This design was run with modified .lib files in place of the original ASAP7 PDK's. Gate delays, capacitances and power were changed (see the excerpt below), so these are not the results of the original ASAP7. The PDK's .lef, .gds and wire RC files are unchanged.

`config.mk`:
```
export PLATFORM = asap7
export DESIGN_NAME = i2c_register_reader
export DESIGN_NICKNAME = d
export VERILOG_FILES = /design/src/rtl/i2c_register_reader.sv
export SDC_FILE = /design/constraint.sdc
export NUM_CORES = 1
export LEC_CHECK = 0
export BUFFER_PORTS_ARGS = -buffer_cell BUFx2_ASAP7_75t_R
export CAP_MARGIN = 20
export CELL_PAD_IN_SITES_DETAIL_PLACEMENT = 1
export CELL_PAD_IN_SITES_GLOBAL_PLACEMENT = 1
export CORE_MARGIN = 0.75
export CORE_UTILIZATION = 41
export CORNER = WC
export CTS_CLUSTER_DIAMETER = 20
export DETAILED_ROUTE_END_ITERATION = 16
export PLACE_DENSITY = 0.82
export SLEW_MARGIN = 25
export SYNTH_ARGS = -nofsm -noshare
export SYNTH_HDL_FRONTEND = slang
export SYNTH_SLANG_ARGS = --single-unit
export WC_NLDM_LIB_FILES = /design/modified/asap7sc7p5t_AO_RVT_SS_nldm_211120.lib /design/modified/asap7sc7p5t_INVBUF_RVT_SS_nldm_220122.lib /design/modified/asap7sc7p5t_OA_RVT_SS_nldm_211120.lib /design/modified/asap7sc7p5t_SIMPLE_RVT_SS_nldm_211120.lib /design/modified/asap7sc7p5t_SEQ_RVT_SS_nldm_220123.lib
```
`constraint.sdc`:
```
# times in ps, capacitances in fF
create_clock -name clk -period 650 [get_ports clk]
set_input_delay 130 -clock clk [delete_from_list [all_inputs] [get_ports clk]]
set_output_delay 130 -clock clk [all_outputs]
set_load 1 [all_outputs]
```
`src/rtl/i2c_register_reader.sv`:
```
// i2c_register_reader
// Autonomous I2C master client: claims one arbiter port, writes a register
// pointer, issues a repeated start and reads back N bytes, then releases the
// port. Requesters supply only device address, register address and length.

package i2c_reader_pkg;

    // Command bundle towards the shared transceiver.
    typedef struct packed {
        logic       start;
        logic       restart;
        logic       stop;
        logic       tx_en;
        logic [7:0] tx_data;
        logic       rx_en;
        logic       rx_ack;
    } i2c_in_t;

    // Status bundle from the shared transceiver.
    typedef struct packed {
        logic       busy;
        logic       rx_rdy;
        logic [7:0] rx_out;
        logic       tx_ack;
    } i2c_out_t;

endpackage

module i2c_register_reader
    import i2c_reader_pkg::*;
#(
    parameter int LEN_BITS = 4
) (
    input  logic                clk,
    input  logic                rst_n,
    input  logic                start,
    input  logic [6:0]          dev_addr,
    input  logic [7:0]          reg_addr,
    input  logic [LEN_BITS-1:0] len,
    output logic                busy,
    output logic                done,
    output logic                nak,
    output logic                rd_valid,
    output logic [7:0]          rd_data,
    output logic [LEN_BITS-1:0] rd_index,
    output logic                driver_request,
    input  logic                driver_ack,
    output logic                driver_done,
    output i2c_in_t             driver_cin,
    input  i2c_out_t            driver_cout
);

    typedef enum logic [3:0] {
        S_IDLE,
        S_REQ,
        S_GRANT,
        S_START,
        S_ADDR_W,
        S_REG,
        S_RESTART,
        S_ADDR_R,
        S_READ,
        S_STOP,
        S_RELEASE
    } state_e;

    // Sub-phase shared by every bus-operation state: the command cycle, one
    // cycle where transceiver busy is not yet trusted, then wait for idle.
    typedef enum logic [1:0] {
        PH_CMD,
        PH_SKIP,
        PH_WAIT
    } phase_e;

    state_e              state_q;
    phase_e              phase_q;
    logic [6:0]          dev_q;
    logic [7:0]          reg_q;
    logic [LEN_BITS-1:0] len_q;
    logic [LEN_BITS-1:0] count_q;
    logic                nak_q;

    // Transaction sequencer; every output is a register driven from here.
    always_ff @(posedge clk or negedge rst_n) begin
        if (!rst_n) begin
            state_q        <= S_IDLE;
            phase_q        <= PH_CMD;
            dev_q          <= '0;
            reg_q          <= '0;
            len_q          <= '0;
            count_q        <= '0;
            nak_q          <= 1'b0;
            busy           <= 1'b0;
            done           <= 1'b0;
            nak            <= 1'b0;
            rd_valid       <= 1'b0;
            rd_data        <= '0;
            rd_index       <= '0;
            driver_request <= 1'b0;
            driver_done    <= 1'b0;
            driver_cin     <= '0;
        end else begin
            // Pulses and commands default low; states override for one cycle.
            driver_request <= 1'b0;
            driver_done    <= 1'b0;
            done           <= 1'b0;
            nak            <= 1'b0;
            rd_valid       <= 1'b0;
            driver_cin     <= '0;

            case (state_q)
                S_IDLE: begin
                    if (start) begin
                        if (len != '0) begin
                            dev_q          <= dev_addr;
                            reg_q          <= reg_addr;
                            len_q          <= len;
                            count_q        <= '0;
                            nak_q          <= 1'b0;
                            busy           <= 1'b1;
                            driver_request <= 1'b1;
                            state_q        <= S_REQ;
                        end else begin
                            // Nothing to read: finish without touching the bus.
                            done <= 1'b1;
                        end
                    end
                end

                S_REQ: begin
                    state_q <= S_GRANT;
                end

                S_GRANT: begin
                    if (driver_ack) begin
                        driver_cin.start <= 1'b1;
                        phase_q          <= PH_CMD;
                        state_q          <= S_START;
                    end
                end

                S_RELEASE: begin
                    busy    <= 1'b0;
                    state_q <= S_IDLE;
                end

                default: begin
                    if (phase_q == PH_CMD) begin
                        phase_q <= PH_SKIP;
                    end else if (state_q == S_READ && driver_cout.rx_rdy &&
                                 count_q != len_q) begin
                        // Byte capture has priority; advancing happens on a
                        // later cycle so count_q is settled for rx_ack.
                        rd_valid <= 1'b1;
                        rd_data  <= driver_cout.rx_out;
                        rd_index <= count_q;
                        count_q  <= count_q + LEN_BITS'(1);
                        phase_q  <= PH_WAIT;
                    end else if (phase_q == PH_SKIP) begin
                        phase_q <= PH_WAIT;
                    end else if (!driver_cout.busy) begin
                        phase_q <= PH_CMD;
                        case (state_q)
                            S_START: begin
                                driver_cin.tx_en   <= 1'b1;
                                driver_cin.tx_data <= {dev_q, 1'b0};
                                state_q            <= S_ADDR_W;
                            end
                            S_ADDR_W: begin
                                if (!driver_cout.tx_ack) begin
                                    nak_q           <= 1'b1;
                                    driver_cin.stop <= 1'b1;
                                    state_q         <= S_STOP;
                                end else begin
                                    driver_cin.tx_en   <= 1'b1;
                                    driver_cin.tx_data <= reg_q;
                                    state_q            <= S_REG;
                                end
                            end
                            S_REG: begin
                                if (!driver_cout.tx_ack) begin
                                    nak_q           <= 1'b1;
                                    driver_cin.stop <= 1'b1;
                                    state_q         <= S_STOP;
                                end else begin
                                    driver_cin.restart <= 1'b1;
                                    state_q            <= S_RESTART;
                                end
                            end
                            S_RESTART: begin
                                driver_cin.tx_en   <= 1'b1;
                                driver_cin.tx_data <= {dev_q, 1'b1};
                                state_q            <= S_ADDR_R;
                            end
                            S_ADDR_R: begin
                                if (!driver_cout.tx_ack) begin
                                    nak_q           <= 1'b1;
                                    driver_cin.stop <= 1'b1;
                                    state_q         <= S_STOP;
                                end else begin
                                    // First byte is also the last when len is 1.
                                    driver_cin.rx_en  <= 1'b1;
                                    driver_cin.rx_ack <= (len_q != LEN_BITS'(1));
                                    state_q           <= S_READ;
                                end
                            end
                            S_READ: begin
                                if (count_q == len_q) begin
                                    driver_cin.stop <= 1'b1;
                                    state_q         <= S_STOP;
                                end else begin
                                    // Master NAKs only the final byte.
                                    driver_cin.rx_en  <= 1'b1;
                                    driver_cin.rx_ack <= (count_q != len_q - LEN_BITS'(1));
                                end
                            end
                            S_STOP: begin
                                done        <= 1'b1;
                                driver_done <= 1'b1;
                                nak         <= nak_q;
                                state_q     <= S_RELEASE;
                            end
                            default: begin
                                state_q <= S_IDLE;
                            end
                        endcase
                    end
                end
            endcase
        end
    end

endmodule

```
`asap7_excerpts/config.mk`:
```
# Excerpt of asap7/config.mk
# The design's config.mk overrides what is set with ?=.
export DONT_USE_CELLS          = *x1p*_ASAP7* *xp*_ASAP7*
export DONT_USE_CELLS          += SDF* ICG*
export MIN_ROUTING_LAYER       ?= M2
export MIN_CLK_ROUTING_LAYER   ?= M4
export MAX_ROUTING_LAYER       ?= M7
```
`asap7_excerpts/tech.lef`:
```
# Excerpt of asap7/lef/asap7_tech_1x_201209.lef
LAYER M2
  TYPE ROUTING ;
  DIRECTION HORIZONTAL ;
  WIDTH 0.018 ;
  PITCH 0.045 0.036 ;
END M2
LAYER M3
  TYPE ROUTING ;
  DIRECTION VERTICAL ;
  PITCH 0.036 ;
  WIDTH 0.018 ;
END M3
LAYER M4
  TYPE ROUTING ;
  DIRECTION HORIZONTAL ;
  PITCH 0.048 ;
  WIDTH 0.024 ;
END M4
LAYER M5
  TYPE ROUTING ;
  DIRECTION VERTICAL ;
  PITCH 0.048 ;
  WIDTH 0.024 ;
END M5
LAYER M6
  TYPE ROUTING ;
  DIRECTION HORIZONTAL ;
  PITCH 0.064 ;
  WIDTH 0.032 ;
END M6
LAYER M7
  TYPE ROUTING ;
  DIRECTION VERTICAL ;
  PITCH 0.064 ;
  WIDTH 0.032 ;
  TYPE ROUTING ;
  DIRECTION VERTICAL ;
END M7
# Excerpt of asap7/lef/asap7sc7p5t_28_R_1x_220121a.lef
SITE asap7sc7p5t
  CLASS CORE ;
  SIZE 0.054 BY 0.270 ;
END asap7sc7p5t
```
`asap7_excerpts/setRC.tcl`:
```
# Excerpt of asap7/setRC.tcl
# Resistance in kohm and capacitance in fF, per um of wire. Final timing uses extracted values instead.
set_layer_rc -layer M2 -resistance 4.62311E-02 -capacitance 1.84542E-01
set_layer_rc -layer M3 -resistance 3.63251E-02 -capacitance 1.53955E-01
set_layer_rc -layer M4 -resistance 2.03083E-02 -capacitance 1.89434E-01
set_layer_rc -layer M5 -resistance 1.93005E-02 -capacitance 1.71593E-01
set_layer_rc -layer M6 -resistance 1.18619E-02 -capacitance 1.76146E-01
set_layer_rc -layer M7 -resistance 1.25311E-02 -capacitance 1.47030E-01
set_wire_rc -signal -resistance 3.23151E-02 -capacitance 1.73323E-01
set_wire_rc -clock -resistance 5.13971E-02 -capacitance 1.44549E-01
```
`asap7_excerpts/modified/cells.lib`:
```
/* modified .lib: these are not the original PDK's values */
/* An excerpt, not the whole library; the values are the modified ones that the flow read. It holds,
   for a selection of cell families, the type with the most total area after synthesis of run 1. It
   also covers part of the worst setup path after layout of run 1. Some of that path's arcs have
   their delay table, with only the index points near the path's slews and loads. Where several
   tables fit an arc's edges, the slowest sets its delay; tables that set no delay on this path are
   left out. The other tables are samples, cut to their first index points. All files have the units
   and conditions of the first. Everything else is left out. */
/* /design/modified/asap7sc7p5t_AO_RVT_SS_nldm_211120.lib (modified) */
library (asap7sc7p5t_AO_RVT_SS_nldm_211120) {
  delay_model : table_lookup;
  capacitive_load_unit (1,ff);
  leakage_power_unit : "1pW";
  time_unit : "1ps";
  voltage_unit : "1V";
  nom_voltage : 0.63;
  lu_table_template (delay_template_7x7_x1) {
    variable_1 : input_net_transition;
    variable_2 : total_output_net_capacitance;
  }
  power_lut_template (power_template_7x7_x1) {
    variable_1 : input_transition_time;
    variable_2 : total_output_net_capacitance;
  }
  cell (AO21x1_ASAP7_75t_R) {
    area : 0.08748;
    leakage_power () {
      value : 670.139;
    }
    pin (Y) {
      direction : output;
      function : "(A1 * A2) + (B)";
      timing () {
        related_pin : "A2";
        timing_sense : positive_unate;
        timing_type : combinational;
        cell_rise (delay_template_7x7_x1) {
          index_1 ("80, 160");
          index_2 ("0.72, 1.44");
          values ( \
            "67.2804, 75.7955", \
            "84.5015, 93.2842" \
          );
        }
      }
      internal_power () {
        related_pin : "B";
        when : "(!A1 * !A2)";
        rise_power (power_template_7x7_x1) {
          index_1 ("5, 10");
          index_2 ("0.72, 1.44, 2.88");
          values ( \
            "0.0850444, 0.0878343, 0.0899664", \
            "0.082581, 0.0854788, 0.0878123" \
          );
        }
      }
    }
    pin (A1) {
      direction : input;
      capacitance : 0.576247;
    }
    pin (A2) {
      direction : input;
      capacitance : 0.591642;
    }
    pin (B) {
      direction : input;
      capacitance : 0.592638;
    }
  }
}
/* /design/modified/asap7sc7p5t_INVBUF_RVT_SS_nldm_220122.lib (modified) */
library (asap7sc7p5t_INVBUF_RVT_SS_nldm_211120) {
  lu_table_template (delay_template_7x7_x1) {
    variable_1 : input_net_transition;
    variable_2 : total_output_net_capacitance;
  }
  cell (BUFx2_ASAP7_75t_R) {
    area : 0.0729;
    leakage_power () {
      value : 1678.45;
    }
    pin (Y) {
      direction : output;
      function : "A";
    }
    pin (A) {
      direction : input;
      capacitance : 0.430525;
    }
  }
  cell (BUFx3_ASAP7_75t_R) {
    area : 0.08748;
    pin (Y) {
      direction : output;
      function : "A";
      timing () {
        related_pin : "A";
        timing_sense : positive_unate;
        timing_type : combinational;
        cell_fall (delay_template_7x7_x1) {
          index_1 ("10, 20, 40");
          index_2 ("1.44, 2.88, 5.76");
          values ( \
            "29.6038, 33.3967, 39.7139", \
            "33.6968, 37.4935, 43.826", \
            "41.4839, 45.2517, 51.6081" \
          );
        }
      }
    }
    pin (A) {
      direction : input;
      capacitance : 0.499551;
    }
  }
  cell (INVx1_ASAP7_75t_R) {
    area : 0.04374;
    leakage_power () {
      value : 551.583;
    }
    pin (Y) {
      direction : output;
      function : "!A";
      timing () {
        related_pin : "A";
        timing_sense : negative_unate;
        timing_type : combinational;
        cell_rise (delay_template_7x7_x1) {
          index_1 ("5, 10, 20");
          index_2 ("0.72, 1.44");
          values ( \
            "13.513, 19.8877", \
            "15.9195, 22.3381", \
            "20.6856, 27.2392" \
          );
        }
      }
    }
    pin (A) {
      direction : input;
      capacitance : 0.665581;
    }
  }
}
/* /design/modified/asap7sc7p5t_OA_RVT_SS_nldm_211120.lib (modified) */
library (asap7sc7p5t_OA_RVT_SS_nldm_211120) {
  lu_table_template (delay_template_7x7_x1) {
    variable_1 : input_net_transition;
    variable_2 : total_output_net_capacitance;
  }
  cell (OA21x2_ASAP7_75t_R) {
    area : 0.10206;
    leakage_power () {
      value : 1522.36;
    }
    pin (Y) {
      direction : output;
      function : "(A1 * B) + (A2 * B)";
      timing () {
        related_pin : "A2";
        timing_sense : positive_unate;
        timing_type : combinational;
        cell_fall (delay_template_7x7_x1) {
          index_1 ("10, 20");
          index_2 ("2.88, 5.76");
          values ( \
            "54.7913, 65.9132", \
            "58.2994, 69.4134" \
          );
        }
      }
    }
    pin (A1) {
      direction : input;
      capacitance : 0.554045;
    }
    pin (A2) {
      direction : input;
      capacitance : 0.586358;
    }
    pin (B) {
      direction : input;
      capacitance : 0.574137;
    }
  }
}
/* /design/modified/asap7sc7p5t_SIMPLE_RVT_SS_nldm_211120.lib (modified) */
library (asap7sc7p5t_SIMPLE_RVT_SS_nldm_211120) {
  lu_table_template (delay_template_7x7_x1) {
    variable_1 : input_net_transition;
    variable_2 : total_output_net_capacitance;
  }
  power_lut_template (power_template_7x7_x1) {
    variable_1 : input_transition_time;
    variable_2 : total_output_net_capacitance;
  }
  cell (AND3x1_ASAP7_75t_R) {
    area : 0.08748;
    leakage_power () {
      value : 738.822;
    }
    pin (Y) {
      direction : output;
      function : "(A * B * C)";
    }
    pin (A) {
      direction : input;
      capacitance : 0.444421;
    }
    pin (B) {
      direction : input;
      capacitance : 0.414018;
    }
    pin (C) {
      direction : input;
      capacitance : 0.413378;
    }
  }
  cell (AND4x2_ASAP7_75t_R) {
    area : 0.11664;
    pin (Y) {
      direction : output;
      function : "(A * B * C * D)";
      timing () {
        related_pin : "A";
        timing_sense : positive_unate;
        timing_type : combinational;
        cell_fall (delay_template_7x7_x1) {
          index_1 ("20, 40");
          index_2 ("1.44, 2.88");
          values ( \
            "48.7287, 55.9162", \
            "59.8135, 67.0277" \
          );
        }
      }
    }
    pin (A) {
      direction : input;
      capacitance : 0.447054;
    }
    pin (B) {
      direction : input;
      capacitance : 0.413217;
    }
    pin (C) {
      direction : input;
      capacitance : 0.410278;
    }
    pin (D) {
      direction : input;
      capacitance : 0.424593;
    }
  }
  cell (NAND2x1_ASAP7_75t_R) {
    area : 0.08748;
    leakage_power () {
      value : 652.736;
    }
    pin (Y) {
      direction : output;
      function : "(!A) + (!B)";
    }
    pin (A) {
      direction : input;
      capacitance : 0.878654;
    }
    pin (B) {
      direction : input;
      capacitance : 0.878222;
    }
  }
  cell (NAND3x1_ASAP7_75t_R) {
    area : 0.16038;
    pin (Y) {
      direction : output;
      function : "(!A) + (!B) + (!C)";
      timing () {
        related_pin : "A";
        timing_sense : negative_unate;
        timing_type : combinational;
        cell_rise (delay_template_7x7_x1) {
          index_1 ("40, 80");
          index_2 ("2.88, 5.76");
          values ( \
            "77.2592, 113.301", \
            "103.161, 140.541" \
          );
        }
      }
    }
    pin (A) {
      direction : input;
      capacitance : 1.14504;
    }
    pin (B) {
      direction : input;
      capacitance : 1.11255;
    }
    pin (C) {
      direction : input;
      capacitance : 1.06332;
    }
  }
  cell (NOR2x1_ASAP7_75t_R) {
    area : 0.08748;
    leakage_power () {
      value : 703.316;
    }
    pin (Y) {
      direction : output;
      function : "(!A * !B)";
      timing () {
        related_pin : "A";
        timing_sense : negative_unate;
        timing_type : combinational;
        cell_rise (delay_template_7x7_x1) {
          index_1 ("5, 10");
          index_2 ("0.72, 1.44");
          values ( \
            "25.2399, 33.6566", \
            "28.194, 36.6731" \
          );
        }
      }
      internal_power () {
        related_pin : "B";
        rise_power (power_template_7x7_x1) {
          index_1 ("5, 10");
          index_2 ("0.72, 1.44, 2.88");
          values ( \
            "0.225619, 0.228903, 0.230706", \
            "0.21957, 0.223509, 0.226804" \
          );
        }
      }
    }
    pin (A) {
      direction : input;
      capacitance : 0.78037;
    }
    pin (B) {
      direction : input;
      capacitance : 0.793193;
    }
  }
  cell (OR3x1_ASAP7_75t_R) {
    area : 0.08748;
    leakage_power () {
      value : 552.8;
    }
    pin (Y) {
      direction : output;
      function : "(A) + (B) + (C)";
      timing () {
        related_pin : "A";
        timing_sense : positive_unate;
        timing_type : combinational;
        cell_rise (delay_template_7x7_x1) {
          index_1 ("5, 10, 20");
          index_2 ("0.72, 1.44");
          values ( \
            "19.2508, 24.1277", \
            "20.996, 25.8969", \
            "24.4764, 29.3513" \
          );
        }
      }
    }
    pin (A) {
      direction : input;
      capacitance : 0.669998;
    }
    pin (B) {
      direction : input;
      capacitance : 0.623302;
    }
    pin (C) {
      direction : input;
      capacitance : 0.623937;
    }
  }
  cell (TIEHIx1_ASAP7_75t_R) {
    area : 0.04374;
    leakage_power () {
      value : 0.598116;
    }
    pin (H) {
      direction : output;
      function : "1";
    }
  }
  cell (XNOR2x2_ASAP7_75t_R) {
    area : 0.16038;
    leakage_power () {
      value : 2197.57;
    }
    pin (Y) {
      direction : output;
      function : "(A * B) + (!A * !B)";
      timing () {
        related_pin : "A";
        timing_sense : negative_unate;
        timing_type : combinational;
        when : "!B";
        cell_fall (delay_template_7x7_x1) {
          index_1 ("40, 80, 160");
          index_2 ("1.44, 2.88");
          values ( \
            "106.853, 116.411", \
            "122.009, 131.629", \
            "144.241, 153.772" \
          );
        }
      }
    }
    pin (A) {
      direction : input;
      capacitance : 0.793928;
    }
    pin (B) {
      direction : input;
      capacitance : 0.755736;
    }
  }
}
/* /design/modified/asap7sc7p5t_SEQ_RVT_SS_nldm_220123.lib (modified) */
library (asap7sc7p5t_SEQ_RVT_SS_nldm_220123) {
  lu_table_template (delay_template_7x7) {
    variable_1 : input_net_transition;
    variable_2 : total_output_net_capacitance;
  }
  power_lut_template (passive_power_template_7x1) {
    variable_1 : input_transition_time;
  }
  cell (DFFASRHQNx1_ASAP7_75t_R) {
    area : 0.37908;
    leakage_power () {
      value : 3363.69;
    }
    pin (QN) {
      direction : output;
      function : "IQN";
      timing () {
        related_pin : "CLK";
        timing_sense : non_unate;
        timing_type : rising_edge;
        cell_rise (delay_template_7x7) {
          index_1 ("10, 20, 40");
          index_2 ("1.44, 2.88, 5.76");
          values ( \
            "126.39, 146.338, 179.363", \
            "131.905, 151.855, 184.88", \
            "142.149, 162.096, 195.132" \
          );
        }
      }
    }
    pin (CLK) {
      direction : input;
      capacitance : 0.390584;
      internal_power () {
        when : "(!D * !RESETN * !SETN * !QN)";
        rise_power (passive_power_template_7x1) {
          index_1 ("5, 10, 20");
          values ( \
            "0.248354, 0.246514, 0.243601" \
          );
        }
      }
    }
    pin (D) {
      direction : input;
      capacitance : 0.47503;
    }
    pin (RESETN) {
      direction : input;
      capacitance : 0.633622;
    }
    pin (SETN) {
      direction : input;
      capacitance : 0.923769;
    }
    ff (IQN,IQNN) {
      clear : "!SETN";
      clocked_on : "CLK";
      next_state : "!D";
      preset : "!RESETN";
    }
  }
}
```
# results with the modified .lib
Yosys cells after proc, flatten, opt, wreduce, memory -nomap -nowiden

Cells that the tools add are included.
W data, S select, Z words.

Add/sub/neg operators: 2
Equality and inequality tests: 29
Mux-type cells: 74
Reduce and logical (&&, ||, !) cells: 19
Bitwise operators: 4

Operators with widths:

| operator             | number |
|---|---|
| $mux W13             | 5 |
| $mux W4              | 14 |
| $mux W1              | 37 |
| $pmux W4 S7          | 1 |
| $pmux W9 S3          | 1 |
| $ne A5 B1 Y1 const B | 5 |
| $eq A4 B3 Y1 const B | 4 |
| $pmux W4 S4          | 1 |
| $mux W2              | 7 |
| $eq A4 B4 Y1 const B | 3 |
| $reduce_and A3 Y1    | 4 |
| $ne A2 B1 Y1 const B | 5 |
| $mux W9              | 1 |
| $reduce_and A9 Y1    | 1 |
| $reduce_or A3 Y1     | 3 |
| $eq A4 B2 Y1 const B | 2 |
| $ne A4 B4 Y1         | 2 |
| $pmux W1 S2          | 4 |
| $pmux W2 S2          | 2 |
| $pmux W4 S2          | 1 |
| $reduce_and A8 Y1    | 1 |
| $ne A2 B2 Y1 const B | 3 |
| $ne A6 B1 Y1 const B | 1 |
| $reduce_bool A2 Y1   | 3 |
| 13 further kinds     | 17 |

Register bits: 62
Output and inout port bits: 32
Input port bits: 34

Logic depth before layout (Yosys ltp)

Gate-level depths: netlist of run 1.

Word-level depth: 9
Gate-level depth with buffers: 8
Mapped depth without buffers: 6

Worst setup path before layout of run 1

Ideal clock, no wire load.

Kind: reg2reg
Start point: register len_q[2]
End point: register driver_cin[2] in the netlist's numbering
Required time: 600.1 ps
Setup slack: -4.8 ps
Cell stages (with the launch flop): 7
Data arrival time: 604.9 ps
Library setup time: 49.9 ps
Path through: DFFASRHQNx1 XNOR2x2 AND4x1 OR3x1 AND3x2 AND4x1 BUFx2

Longest elaborated chain between the ends: 5

Ends and longest elaborated chain:

| what                   | RTL line | text |
|---|---|---|
| from (decl)            | 79       | `logic [LEN_BITS-1:0] len_q;` |
| from (signal assigned) | 117      | `len_q <= len;` |
| $ne A4 B4 Y1           | 151      | `count_q != len_q) begin` |
| $logic_and A1 B1 Y1    | 150      | `end else if (state_q == S_READ && driver_cout.rx_rdy &&` |
| $mux W13               | 150      |  |
| $mux W13               | 148      | `if (phase_q == PH_CMD) begin` |
| $mux W13               | 111      | `case (state_q)` |
| to (decl)              | 49       | `output i2c_in_t driver_cin,` |

Every way passes these cells.
A chain may end at the register's enable or synchronous reset.

Worst setup path in the final report of run 1

Start point: register len_q[3]
End point: register state_q[2]

Longest elaborated chain between the ends: 4

Ends and longest elaborated chain:

| what                            | RTL line | text |
|---|---|---|
| $ne A4 B4 Y1                    | 151      |  |
| $logic_and A1 B1 Y1             | 150      |  |
| $ne A5 B1 Y1 (no line)          | --       |  |
| $reduce_and A8 Y1 (no line) (*) | --       |  |
| to (signal assigned)            | 144      | `state_q <= S_IDLE;` |
| to (signal assigned)            | 167      | `state_q <= S_ADDR_W;` |
| to (signal assigned)            | 173      | `state_q <= S_STOP;` |
| to (decl)                       | 75       | `state_e state_q;` |

Mark *: on every way between the ends. The rest lies on a longest branch, timed or not.

Cells and area after synthesis of run 1, for the excerpt's cell types

Instances and area:

| library cell     | number | area (um^2) |
|---|---|---|
| DFFASRHQNx1      | 62     | 23.503 |
| AO21x1           | 37     | 3.237 |
| NOR2x1           | 26     | 2.274 |
| INVx1            | 45     | 1.968 |
| OA21x2           | 18     | 1.837 |
| AND3x1           | 17     | 1.487 |
| XNOR2x2          | 7      | 1.123 |
| BUFx2            | 15     | 1.094 |
| OR3x1            | 11     | 0.962 |
| NAND2x1          | 9      | 0.787 |
| NAND3x1          | 1      | 0.160 |
| AND4x2           | 1      | 0.117 |
| BUFx3            | 1      | 0.087 |
| TIEHIx1          | 1      | 0.044 |
| other types (26) | 76     | 9.390 |
| total            | 327    | 48.070 |

Worst setup path after layout of run 1, arc by arc

With extracted wires. A load is pins plus wire; the timer also models wire resistance, so a delay can differ from the table's value at that load.

Kind: reg2reg
Clock arrival at the launching flip-flop: 98.6 ps

Arc by arc:

| library cell | arc       | edges        | wire delay to the input (ps) | input transition (ps) | fanout | output load (fF) | cell delay (ps) |
|---|---|---|---|---|---|---|---|
| DFFASRHQNx1  | CLK to QN | rise to rise | 0.0                          | 33.8                  | 4      | 3.31             | 163.7 |
| XNOR2x2      | A to Y    | rise to fall | 0.2                          | 101.9                 | 1      | 0.59             | 122.4 |
| AND4x2       | A to Y    | fall to fall | 0.0                          | 28.4                  | 2      | 1.26             | 52.4 |
| BUFx3        | A to Y    | fall to fall | 0.1                          | 21.5                  | 3      | 2.61             | 37.3 |
| OA21x2       | A2 to Y   | fall to fall | 0.1                          | 18.5                  | 5      | 5.20             | 66.3 |
| NAND3x1      | A to Y    | fall to rise | 0.9                          | 48.5                  | 4      | 3.04             | 84.7 |
| AO21x1       | A2 to Y   | rise to rise | 0.2                          | 122.5                 | 1      | 0.59             | 74.8 |

Data arrival time: 701.7 ps
Required time: 705.5 ps
Setup slack: 3.7 ps

# results with the modified .lib
==> results.cfg, run 1 <==
[run_status]
status = completed

[finish]
syn_to_final_growth_pct = 25.7
nNetsFinal = 508
drive_above_1_share = 0.370
final_cell_count_no_fill = 556
fin_area_sq_um = 60.4
antenna_cells = 0

[place]
dpl.hpwl_um = 787
routabilityCongestion = 0.568
placedCellCount = 539
place_area_sq_um = 58.5
portBuffers = 65
dp_slack_ps = 6.63

[clock_tree]
cts_made_buffers = 9
cts.sinks = 62
clockRootBuffer = BUFx4
cts.clk_slew.worst_paths_ps = 35
clockBufferDepth = 2
clock_latency_ps = 99
hold_buffers = 0
htreeDepth = 3
cts_tree = done

[timing]
post-route-period-util = 0.994
finalCriticalPeriod_ps = 646
fmax_ghz = 1.55
clock_skew_ps = 6.83
slew_headroom = 0.445
worst_slack_ps = 3.73
drv_slew = 0
hold_viol_final = 0
grt_setup_unrepaired = yes
finalSetupViolCount = 0
whs_ps = 29.2
worstMarginPinSlew_ps = 178

[detailed_routing]
wl_m2_um = 385
drtAntennaViolNets = 0
drt_iter0_drc = 66
remaining_drc_errors = 0
m4_length_um = 67
wl_per_cell_um = 1.85
wl_m3_um = 532
avgViaCountPerCell = 6.14
firstDrtPassIters = 3
vias = 3414
routed_wl_um = 1030

[floorplanning]
die_area_sq_um = 152
coreArea_sq_um = 114
die_h_um = 12.3
ios = 66
rows = 39
die-width_um = 12.3
start_util = 0.423

[min_path]
hold_path_class = primary input to async pin

[power_and_ir_drop]
power_density_nw_per_um2 = 7820
finalPower_mw = 0.472
leakagePower_nw = 432
p_int_mw = 0.305
p_clk_frac = 0.113
pwr-share-seq = 0.351
switching_power_mw = 0.167
combPwrFrac = 0.536
p_sw_frac = 0.354
peakVddDrop_mv = 3.31

[critical_path]
r2r_end = state_q[2]$_DFFE_PN0P_
rr_worst_depth = 6
timing.rr.start = len_q[3]$_DFFE_PN0P_
critPathMaxFanout = 5
critPathRequiredTime_ps = 705
crit_path_start = len_q[3]$_DFFE_PN0P_
crit_slowest_cell = DFFASRHQNx1
crit_chain = XNOR2x2, AND4x2, BUFx3, OA21x2, NAND3x1, AO21x1
end_kind = flop
endpoint = state_q[2]$_DFFE_PN0P_
arrival_ps = 702
reg2reg_slack_ps = 4
crit_path_start_kind = flop
crit_type = flop to flop
critPathMaxStageDelay_ps = 164

[global_route]
grt_pass1_vias = 3406
grt_max_degree = 40
grt.total_usage = 0.0860
grt_pass1_wl_um = 1640
grt_overflow = 0

[synth]
synthCells = 327
ys_seq_area_frac = 0.489
synth-seq-cells = 62
ys_types = 40
avgSynthCellArea_sq_um = 0.147
ys_warn_count = 1
syn-cell-area_sq_um = 48.1

[flow_run]
drv_cap = 0
metrics by stage:
step / utilization / TNS [ps]
global placement: 0.515 / 0
global route: 0.531 / -22.1
CTS: 0.527 / 0
floorplan: - / 0
detailed placement: 0.515 / 0
finish: 0.531 / 0
what timing repair did:
action | CTS | global route
setup endpoints to repair | 0 | 13
setup buffers | 0 | 2
gates resized for setup | 0 | 3
registers in the layout (all words and copies together) (netlist names):
signal          flops
nak                 1
rd_valid            1
reg_q               8
driver_request      1
busy                1
state_q             4
nak_q               1
driver_done         1
done                1
phase_q             2
driver_cin         14
rd_index            4
dev_q               7
len_q               4
count_q             4
rd_data             8
worst max-delay path: cells and delay by family, from the launching register on:
kind	cells	cell delay [ps]
DFF	1	164
AOI/OAI and AO/OA	2	141
and+or+nand+nor	2	137
xor gates and xnor gates	1	122
buffers and inverters	1	37
worst min path at each step:
stage | endpoint | startpoint | slack, ps
6_report | reg_q[4]$_DFFE_PN0P_ | rst_n | 29
5_1_grt | driver_done$_DFF_PN0_ | rst_n | 28
4_1_cts | nak_q$_DFFE_PN0P_ | rst_n | 31
3_5_place_dp | nak_q$_DFFE_PN0P_ | nak_q$_DFFE_PN0P_ | 139
3_3_place_gp | nak_q$_DFFE_PN0P_ | nak_q$_DFFE_PN0P_ | 138
2_1_floorplan | busy$_DFFE_PN0P_ | rst_n | 88
area by class of cell:
| class | instances | area (sq um) |
|---|---|---|
| clock inverter | 3 | 0.204 |
| fill | 818 | 53.3 |
| clock buffer | 12 | 1.22 |
| timing repair buffer | 98 | 7.84 |
| sequential | 62 | 23.5 |
| multi-input combinational | 192 | 20.4 |
| tie | 62 | 2.71 |
| tap | 78 | 2.27 |
| inverter | 49 | 2.25 |
cell usage after synthesis (all sizes together):
master,n,area [sq um]
AND2,15,1.37
AND3,18,1.59
AND4,8,0.831
AND5,3,0.525
AO21,37,3.24
AO211,1,0.233
AO221,2,0.292
AO31,2,0.467
AO32,1,0.117
AOI21,5,0.583
AOI211,2,0.350
BUF,23,2.14
DFFASRHQN,62,23.5
INV,49,2.25
NAND2,11,1.08
NAND3,1,0.160
NOR2,26,2.27
OA21,18,1.84
OA211,1,0.117
OA31,1,0.219
OAI21,3,0.350
OAI22,7,1.02
OR2,5,0.437
OR3,11,0.962
OR4,3,0.306
TIEHI,1,0.0437
XNOR2,7,1.12
XOR2,4,0.656
routing by layer:
layer  vias to the layer above  global-route usage  share of wire
M1                        1302                   -              -
M2                        1902               0.189           0.37
M3                         164               0.176           0.52
M4                          46              0.0283          0.065
M5                           0              0.0285          0.041
M6                           0                   0              0
M7                           -                   0              0
cells by family (layout without fill, tap and decap cells):
group	count (synthesis)	in the layout	share of synthesized area
xor+xnor	11	11	0.0370
flops	62	62	0.489
simple gates	101	101	0.198
compound gates	80	80	0.184
other cells	1	62	0.000910
buf+inv	72	162	0.0913
power groups by stage:
| stage | sequential (mW) | clock, mW | combinational (mW) |
|---|---|---|---|
| 3_5_place_dp | 0.169 | 0 | 0.249 |
| 2_1_floorplan | 0.164 | 0 | 0.204 |
| 6_report | 0.166 | 0.0534 | 0.253 |
| 3_3_place_gp | 0.167 | 0 | 0.244 |
| 4_1_cts | 0.166 | 0.0543 | 0.250 |
| 5_1_grt | 0.168 | 0.0577 | 0.266 |
layout by cell type, fill, tap and decap left out, types with 3 or more instances in the layout:
| cell type | instances |
|---|---|
| TIEHIx1 | 62 |
| BUFx4 | 9 |
| BUFx4f | 3 |
| OAI21x1 | 3 |
| INVx1 | 45 |
| AND2x2 | 14 |
| INVx2 | 3 |
| AND4x1 | 6 |
| NAND2x1 | 9 |
| BUFx6f | 3 |
| INVx3 | 3 |
| OAI22x1 | 7 |
| AOI21x1 | 5 |
| OR4x1 | 3 |
| XNOR2x2 | 7 |
| BUFx3 | 30 |
| OA21x2 | 18 |
| OR3x1 | 11 |
| AND3x1 | 17 |
| NOR2x1 | 26 |
| AO21x1 | 37 |
| BUFx2 | 65 |
| DFFASRHQNx1 | 62 |
| OR2x2 | 5 |
| XOR2x2 | 3 |
Note: power is estimated with default switching activity, not from simulation.
==> inputs of run 2 (changes only) <==
--- a/config.mk
+++ b/config.mk
@@ -6,15 +6,16 @@
 export NUM_CORES = 1
 export LEC_CHECK = 0
 export BUFFER_PORTS_ARGS = -buffer_cell BUFx2_ASAP7_75t_R
-export CAP_MARGIN = 20
+export CAP_MARGIN = 0
 export CELL_PAD_IN_SITES_DETAIL_PLACEMENT = 1
 export CELL_PAD_IN_SITES_GLOBAL_PLACEMENT = 1
-export CORE_MARGIN = 0.75
+export CORE_MARGIN = 1
 export CORE_UTILIZATION = 41
 export CORNER = WC
 export CTS_CLUSTER_DIAMETER = 20
 export DETAILED_ROUTE_END_ITERATION = 16
 export PLACE_DENSITY = 0.82
+export SKIP_CTS_REPAIR_TIMING = 1
 export SLEW_MARGIN = 25
 export SYNTH_ARGS = -nofsm -noshare
 export SYNTH_HDL_FRONTEND = slang
# results with the modified .lib
==> run 2 against run 1 <==
Sequential power hardly changed. Largest power group unchanged. First-iteration DRC count down 35%. Design area is 0.12% higher. Non-clock buffer count rose by 1. Register-to-register slack got worse by 2 ps. Sequential share of layout area barely moved. Largest cell class unchanged. Fmax fell by 0.32%. Core utilization up 0.064 points. Combinational power about the same. Wire length shrank 5.6%.
==> results.cfg, run 2 (synthesized netlist as in run 1, its figures left out) <==
[timing]
clock_skew_ps = 6.54
fmax_ghz = 1.54
worstMarginPinSlew_ps = 197
finalSetupViolCount = 0
hold_viol_final = 0
finalCriticalPeriod_ps = 648
grt_setup_unrepaired = yes
drv_slew = 0
slew_headroom = 0.385
final.setup.tns_ps = 0
worst_slack_ps = 1.66
whs_ps = 34.5
post-route-period-util = 0.997

[floorplanning]
die_h_um = 12.8
die-width_um = 12.8
ios = 66
start_util = 0.423
die_area_sq_um = 165
rows = 39
coreArea_sq_um = 114

[detailed_routing]
drtAntennaViolNets = 0
drt_iter0_drc = 43
firstDrtPassIters = 4
vias = 3360
avgViaCountPerCell = 6.03
routed_wl_um = 970
remaining_drc_errors = 0
wl_m2_um = 356
m4_length_um = 82
wl_m3_um = 495
wl_per_cell_um = 1.74

[global_route]
grt_pass1_wl_um = 1550
grt.total_usage = 0.0742
grt_overflow = 0
grt_max_degree = 42
grt_pass1_vias = 3394

[clock_tree]
htreeDepth = 3
cts.sinks = 62
cts_tree = done
cts_made_buffers = 9
clock_latency_ps = 99
cts.clk_slew.worst_paths_ps = 33
clockBufferDepth = 2
clockRootBuffer = BUFx4

[finish]
nNetsFinal = 509
final_util = 0.532
top_register = driver_cin
reg_top3 = driver_cin x14, rd_data x8, reg_q x8
final_cell_count_no_fill = 557
largest_reg_flops = 14
drive_above_1_share = 0.374
antenna_cells = 0
fin_area_sq_um = 60.5
final_common_cell = BUFx2
syn_to_final_growth_pct = 25.9
mostFrequentLayoutCells = 65 x BUFx2, 62 x DFFASRHQNx1, 62 x TIEHIx1

[critical_path]
crit_path_start_kind = flop
end_kind = flop
crit_type = flop to flop
reg2reg_slack_ps = 2
r2r_end = state_q[1]$_DFFE_PN0P_
arrival_ps = 722
critPathMaxFanout = 5
critPathRequiredTime_ps = 724
timing.rr.start = len_q[2]$_DFFE_PN0P_
rr_worst_depth = 6

[power_and_ir_drop]
peakVddDrop_mv = 3.04
leakagePower_nw = 433
power_density_nw_per_um2 = 7750
finalPower_mw = 0.469

[place]
routabilityCongestion = 0.596
place_area_sq_um = 58.1
dp_slack_ps = -6.23
dpl.hpwl_um = 758
portBuffers = 65
placedCellCount = 535

[flow_run]
drv_cap = 0

[min_path]
hold_path_class = primary input to async pin

[run_status]
status = completed
[run 2: changes by cell type in the layout (fill, tap and decap cells not counted)]
cell	previous run	this run
NAND3x2	0	1
BUFx3	30	32
INVx2	3	6
BUFx4f	3	2
NAND3x1	1	0
INVx3	3	1
BUFx6f	3	2
[run 2: cell type report]
cell class | instances | area [sq um]
clock inverter | 4 | 0.233
sequential | 62 | 23.5
fill | 845 | 53.2
timing repair buffer | 99 | 7.87
clock buffer | 11 | 1.11
tap | 78 | 2.27
inverter | 49 | 2.25
multi-input combinational | 192 | 20.6
tie | 62 | 2.71
[run 2: routing by layer]
metal	vias to the layer above	share of wire	global-route usage
M1	1303	-	-
M6	0	0	0
M4	50	0.085	0.0299
M5	2	0.036	0.0243
M3	158	0.51	0.149
M2	1847	0.37	0.161
M7	-	0	0
[run 2: worst max-delay path by stage]
| stage | from | to | slack, ps | cells past startpoint |
|---|---|---|---|---|
| 5_1_grt | len_q[2]$_DFFE_PN0P_ | state_q[2]$_DFFE_PN0P_ | -13 | 6 |
| 6_report | len_q[2]$_DFFE_PN0P_ | state_q[1]$_DFFE_PN0P_ | 2 | 6 |
| 2_1_floorplan | len_q[2]$_DFFE_PN0P_ | driver_cin[2]$_DFF_PN0_ | 0.9 | 6 |
| 3_5_place_dp | len_q[1]$_DFFE_PN0P_ | driver_cin[4]$_DFF_PN0_ | -6 | 5 |
| 4_1_cts | len_q[1]$_DFFE_PN0P_ | driver_cin[9]$_DFF_PN0_ | -15 | 5 |
| 3_3_place_gp | len_q[1]$_DFFE_PN0P_ | driver_cin[4]$_DFF_PN0_ | 5 | 5 |
[run 2: worst max-delay path, cell delays in order (launching register included)]
cell and delay, ps:
DFFASRHQNx1 170, XNOR2x2 102, AND4x2 92, BUFx3 40
OA21x2 64, AND5x1 117, AOI211x1 38
[run 2: report_power, final]
part           leakage [nW]  internal [mW]  switching, mW  total, mW
clock network          17.9         0.0218         0.0280     0.0498
registers               113          0.144         0.0215      0.165
logic                   302          0.139          0.115      0.254
==> inputs of run 3 (changes only) <==
--- a/config.mk
+++ b/config.mk
@@ -10,11 +10,12 @@
 export CELL_PAD_IN_SITES_DETAIL_PLACEMENT = 1
 export CELL_PAD_IN_SITES_GLOBAL_PLACEMENT = 1
 export CORE_MARGIN = 1
-export CORE_UTILIZATION = 41
+export CORE_UTILIZATION = 42
 export CORNER = WC
+export CTS_BUF_LIST = BUFx8_ASAP7_75t_R
 export CTS_CLUSTER_DIAMETER = 20
 export DETAILED_ROUTE_END_ITERATION = 16
-export PLACE_DENSITY = 0.82
+export PLACE_DENSITY = 0.83
 export SKIP_CTS_REPAIR_TIMING = 1
 export SLEW_MARGIN = 25
 export SYNTH_ARGS = -nofsm -noshare
==> constraint.sdc (replaced) <==
# times in ps, capacitances in fF
create_clock -name clk -period 650 [get_ports clk]
set_input_delay 65 -clock clk [delete_from_list [all_inputs] [get_ports clk]]
set_output_delay 65 -clock clk [all_outputs]
set_load 1 [all_outputs]
# results with the modified .lib
==> run 3 against run 2 <==
Clock power increased by 35%. Count of clock-buffer cells in the layout decreased by 1. Core utilization increased by 1.9 points. Combinational power increased by 4%.
==> results.cfg, run 3 (synthesized netlist as in run 1, its figures left out) <==
[floorplanning]
die-width_um = 12.7
ios = 66
die_area_sq_um = 161
rows = 39
die_h_um = 12.7
coreArea_sq_um = 112
start_util = 0.429

[timing]
worst_slack_ps = 19.8
clock_skew_ps = 4.19
hold_viol_final = 0
whs_ps = 0.843
fmax_ghz = 1.59
slew_headroom = 0.452
finalSetupViolCount = 0
finalCriticalPeriod_ps = 630
post-route-period-util = 0.969
drv_slew = 0
grt_setup_unrepaired = no
final.setup.tns_ps = 0
worstMarginPinSlew_ps = 175

[clock_tree]
cts_made_buffers = 9
clock_latency_ps = 83
cts_tree = done
htreeDepth = 3
clockBufferDepth = 2
cts.clk_slew.worst_paths_ps = 23
clockRootBuffer = BUFx8
cts.sinks = 62

[finish]
n_fill_cell = 797
fin_area_sq_um = 61.7
final_common_cell = BUFx2
reg_top3 = driver_cin x14, rd_data x8, reg_q x8
top_register = driver_cin
nNetsFinal = 515
largest_reg_flops = 14
final_cell_count_no_fill = 562
final_util = 0.551
syn_to_final_growth_pct = 28.4
antenna_cells = 0
mostFrequentLayoutCells = 65 x BUFx2, 62 x DFFASRHQNx1, 62 x TIEHIx1
drive_above_1_share = 0.380

[critical_path]
crit_family = simple AND/OR/NAND/NOR gates
end_kind = flop
crit_buf_inv = 2
crit_slowest_cell = DFFASRHQNx1
crit_type = flop to flop
critPathMaxStageDelay_ps = 157
crit_chain = BUFx3, XOR2x2, OR4x1, NAND2x2, BUFx3, OR3x1, AND3x1
critPathMaxFanout = 15
arrival_ps = 668
crit_path_start_kind = flop
crit_path_frequent_cell = BUFx3
critPathRequiredTime_ps = 688

[detailed_routing]
firstDrtPassIters = 4
drt_iter0_drc = 102
avgViaCountPerCell = 6.01
drtAntennaViolNets = 0
wl_per_cell_um = 1.78
remaining_drc_errors = 0
routed_wl_um = 1000
vias = 3375

[global_route]
grt_pass1_vias = 3312
grt.total_usage = 0.0776
grt_pass1_wl_um = 1600
grt_overflow = 0
grt_max_degree = 37

[power_and_ir_drop]
peakVddDrop_mv = 2.71
finalPower_mw = 0.495
leakagePower_nw = 454
power_density_nw_per_um2 = 8010

[place]
portBuffers = 65
dp_slack_ps = -3.19
place_area_sq_um = 58.3
placedCellCount = 537
routabilityCongestion = 0.602
dpl.hpwl_um = 760

[min_path]
hold_path_class = primary input to async pin

[flow_run]
drv_cap = 0

[run_status]
status = completed
run 3: cell count changes in the layout (fill, tap and decap cells not counted):
cell	previous run	this run
BUFx6f	2	3
BUFx8	0	10
INVx2	6	5
BUFx3	32	37
INVx3	1	2
BUFx4	9	0
BUFx4f	2	0
run 3: worst register-to-register path: cells and delay by family, from the launching register on:
family        cells  stage delay (ps)
xor+xnor          1               74
buf+inv           2              125
flops             1              157
simple gates      4              229
run 3: final timing paths:
check / from / end / slack [ps] / cells after the start
setup / recovery: len_q[2]$_DFFE_PN0P_ / count_q[3]$_DFFE_PN0P_ / 20 / 7
hold / removal: rst_n / driver_cin[13]$_DFF_PN0_ / 0.8 / 2
setup reg to reg: len_q[2]$_DFFE_PN0P_ / count_q[3]$_DFFE_PN0P_ / 20 / 7
hold reg to reg: nak_q$_DFFE_PN0P_ / nak_q$_DFFE_PN0P_ / 137 / 1
max in group asynchronous: rst_n / driver_request$_DFF_PN0_ / 472 / 3
min in group clk: len[3] / len_q[3]$_DFFE_PN0P_ / 23 / 2
run 3: cell type report:
class	instances	area (sq um)	area share
tie	62	2.71	0.0440
sequential	62	23.5	0.381
inverter	49	2.25	0.0364
tap	78	2.27	0.0369
multi-input combinational	192	20.6	0.333
clock buffer	10	1.75	0.0284
timing repair buffer	105	8.41	0.136
clock inverter	4	0.248	0.00402
run 3: where the power goes:
part / switching, mW / internal, mW
combinational: 0.118 / 0.144
sequential: 0.0204 / 0.144
clock: 0.0293 / 0.0381
run 3: layer usage:
| metal | wire, um | up-vias | GRT usage | part of all wire |
|---|---|---|---|---|
| M4 | 70 | 45 | 0.0288 | 0.070 |
| M6 | 0 | 0 | 0 | 0 |
| M3 | 508 | 158 | 0.157 | 0.51 |
| M5 | 36 | 0 | 0.0252 | 0.036 |
| M2 | 387 | 1859 | 0.170 | 0.39 |
| M7 | 0 | - | 0 | 0 |
| M1 | - | 1313 | - | - |
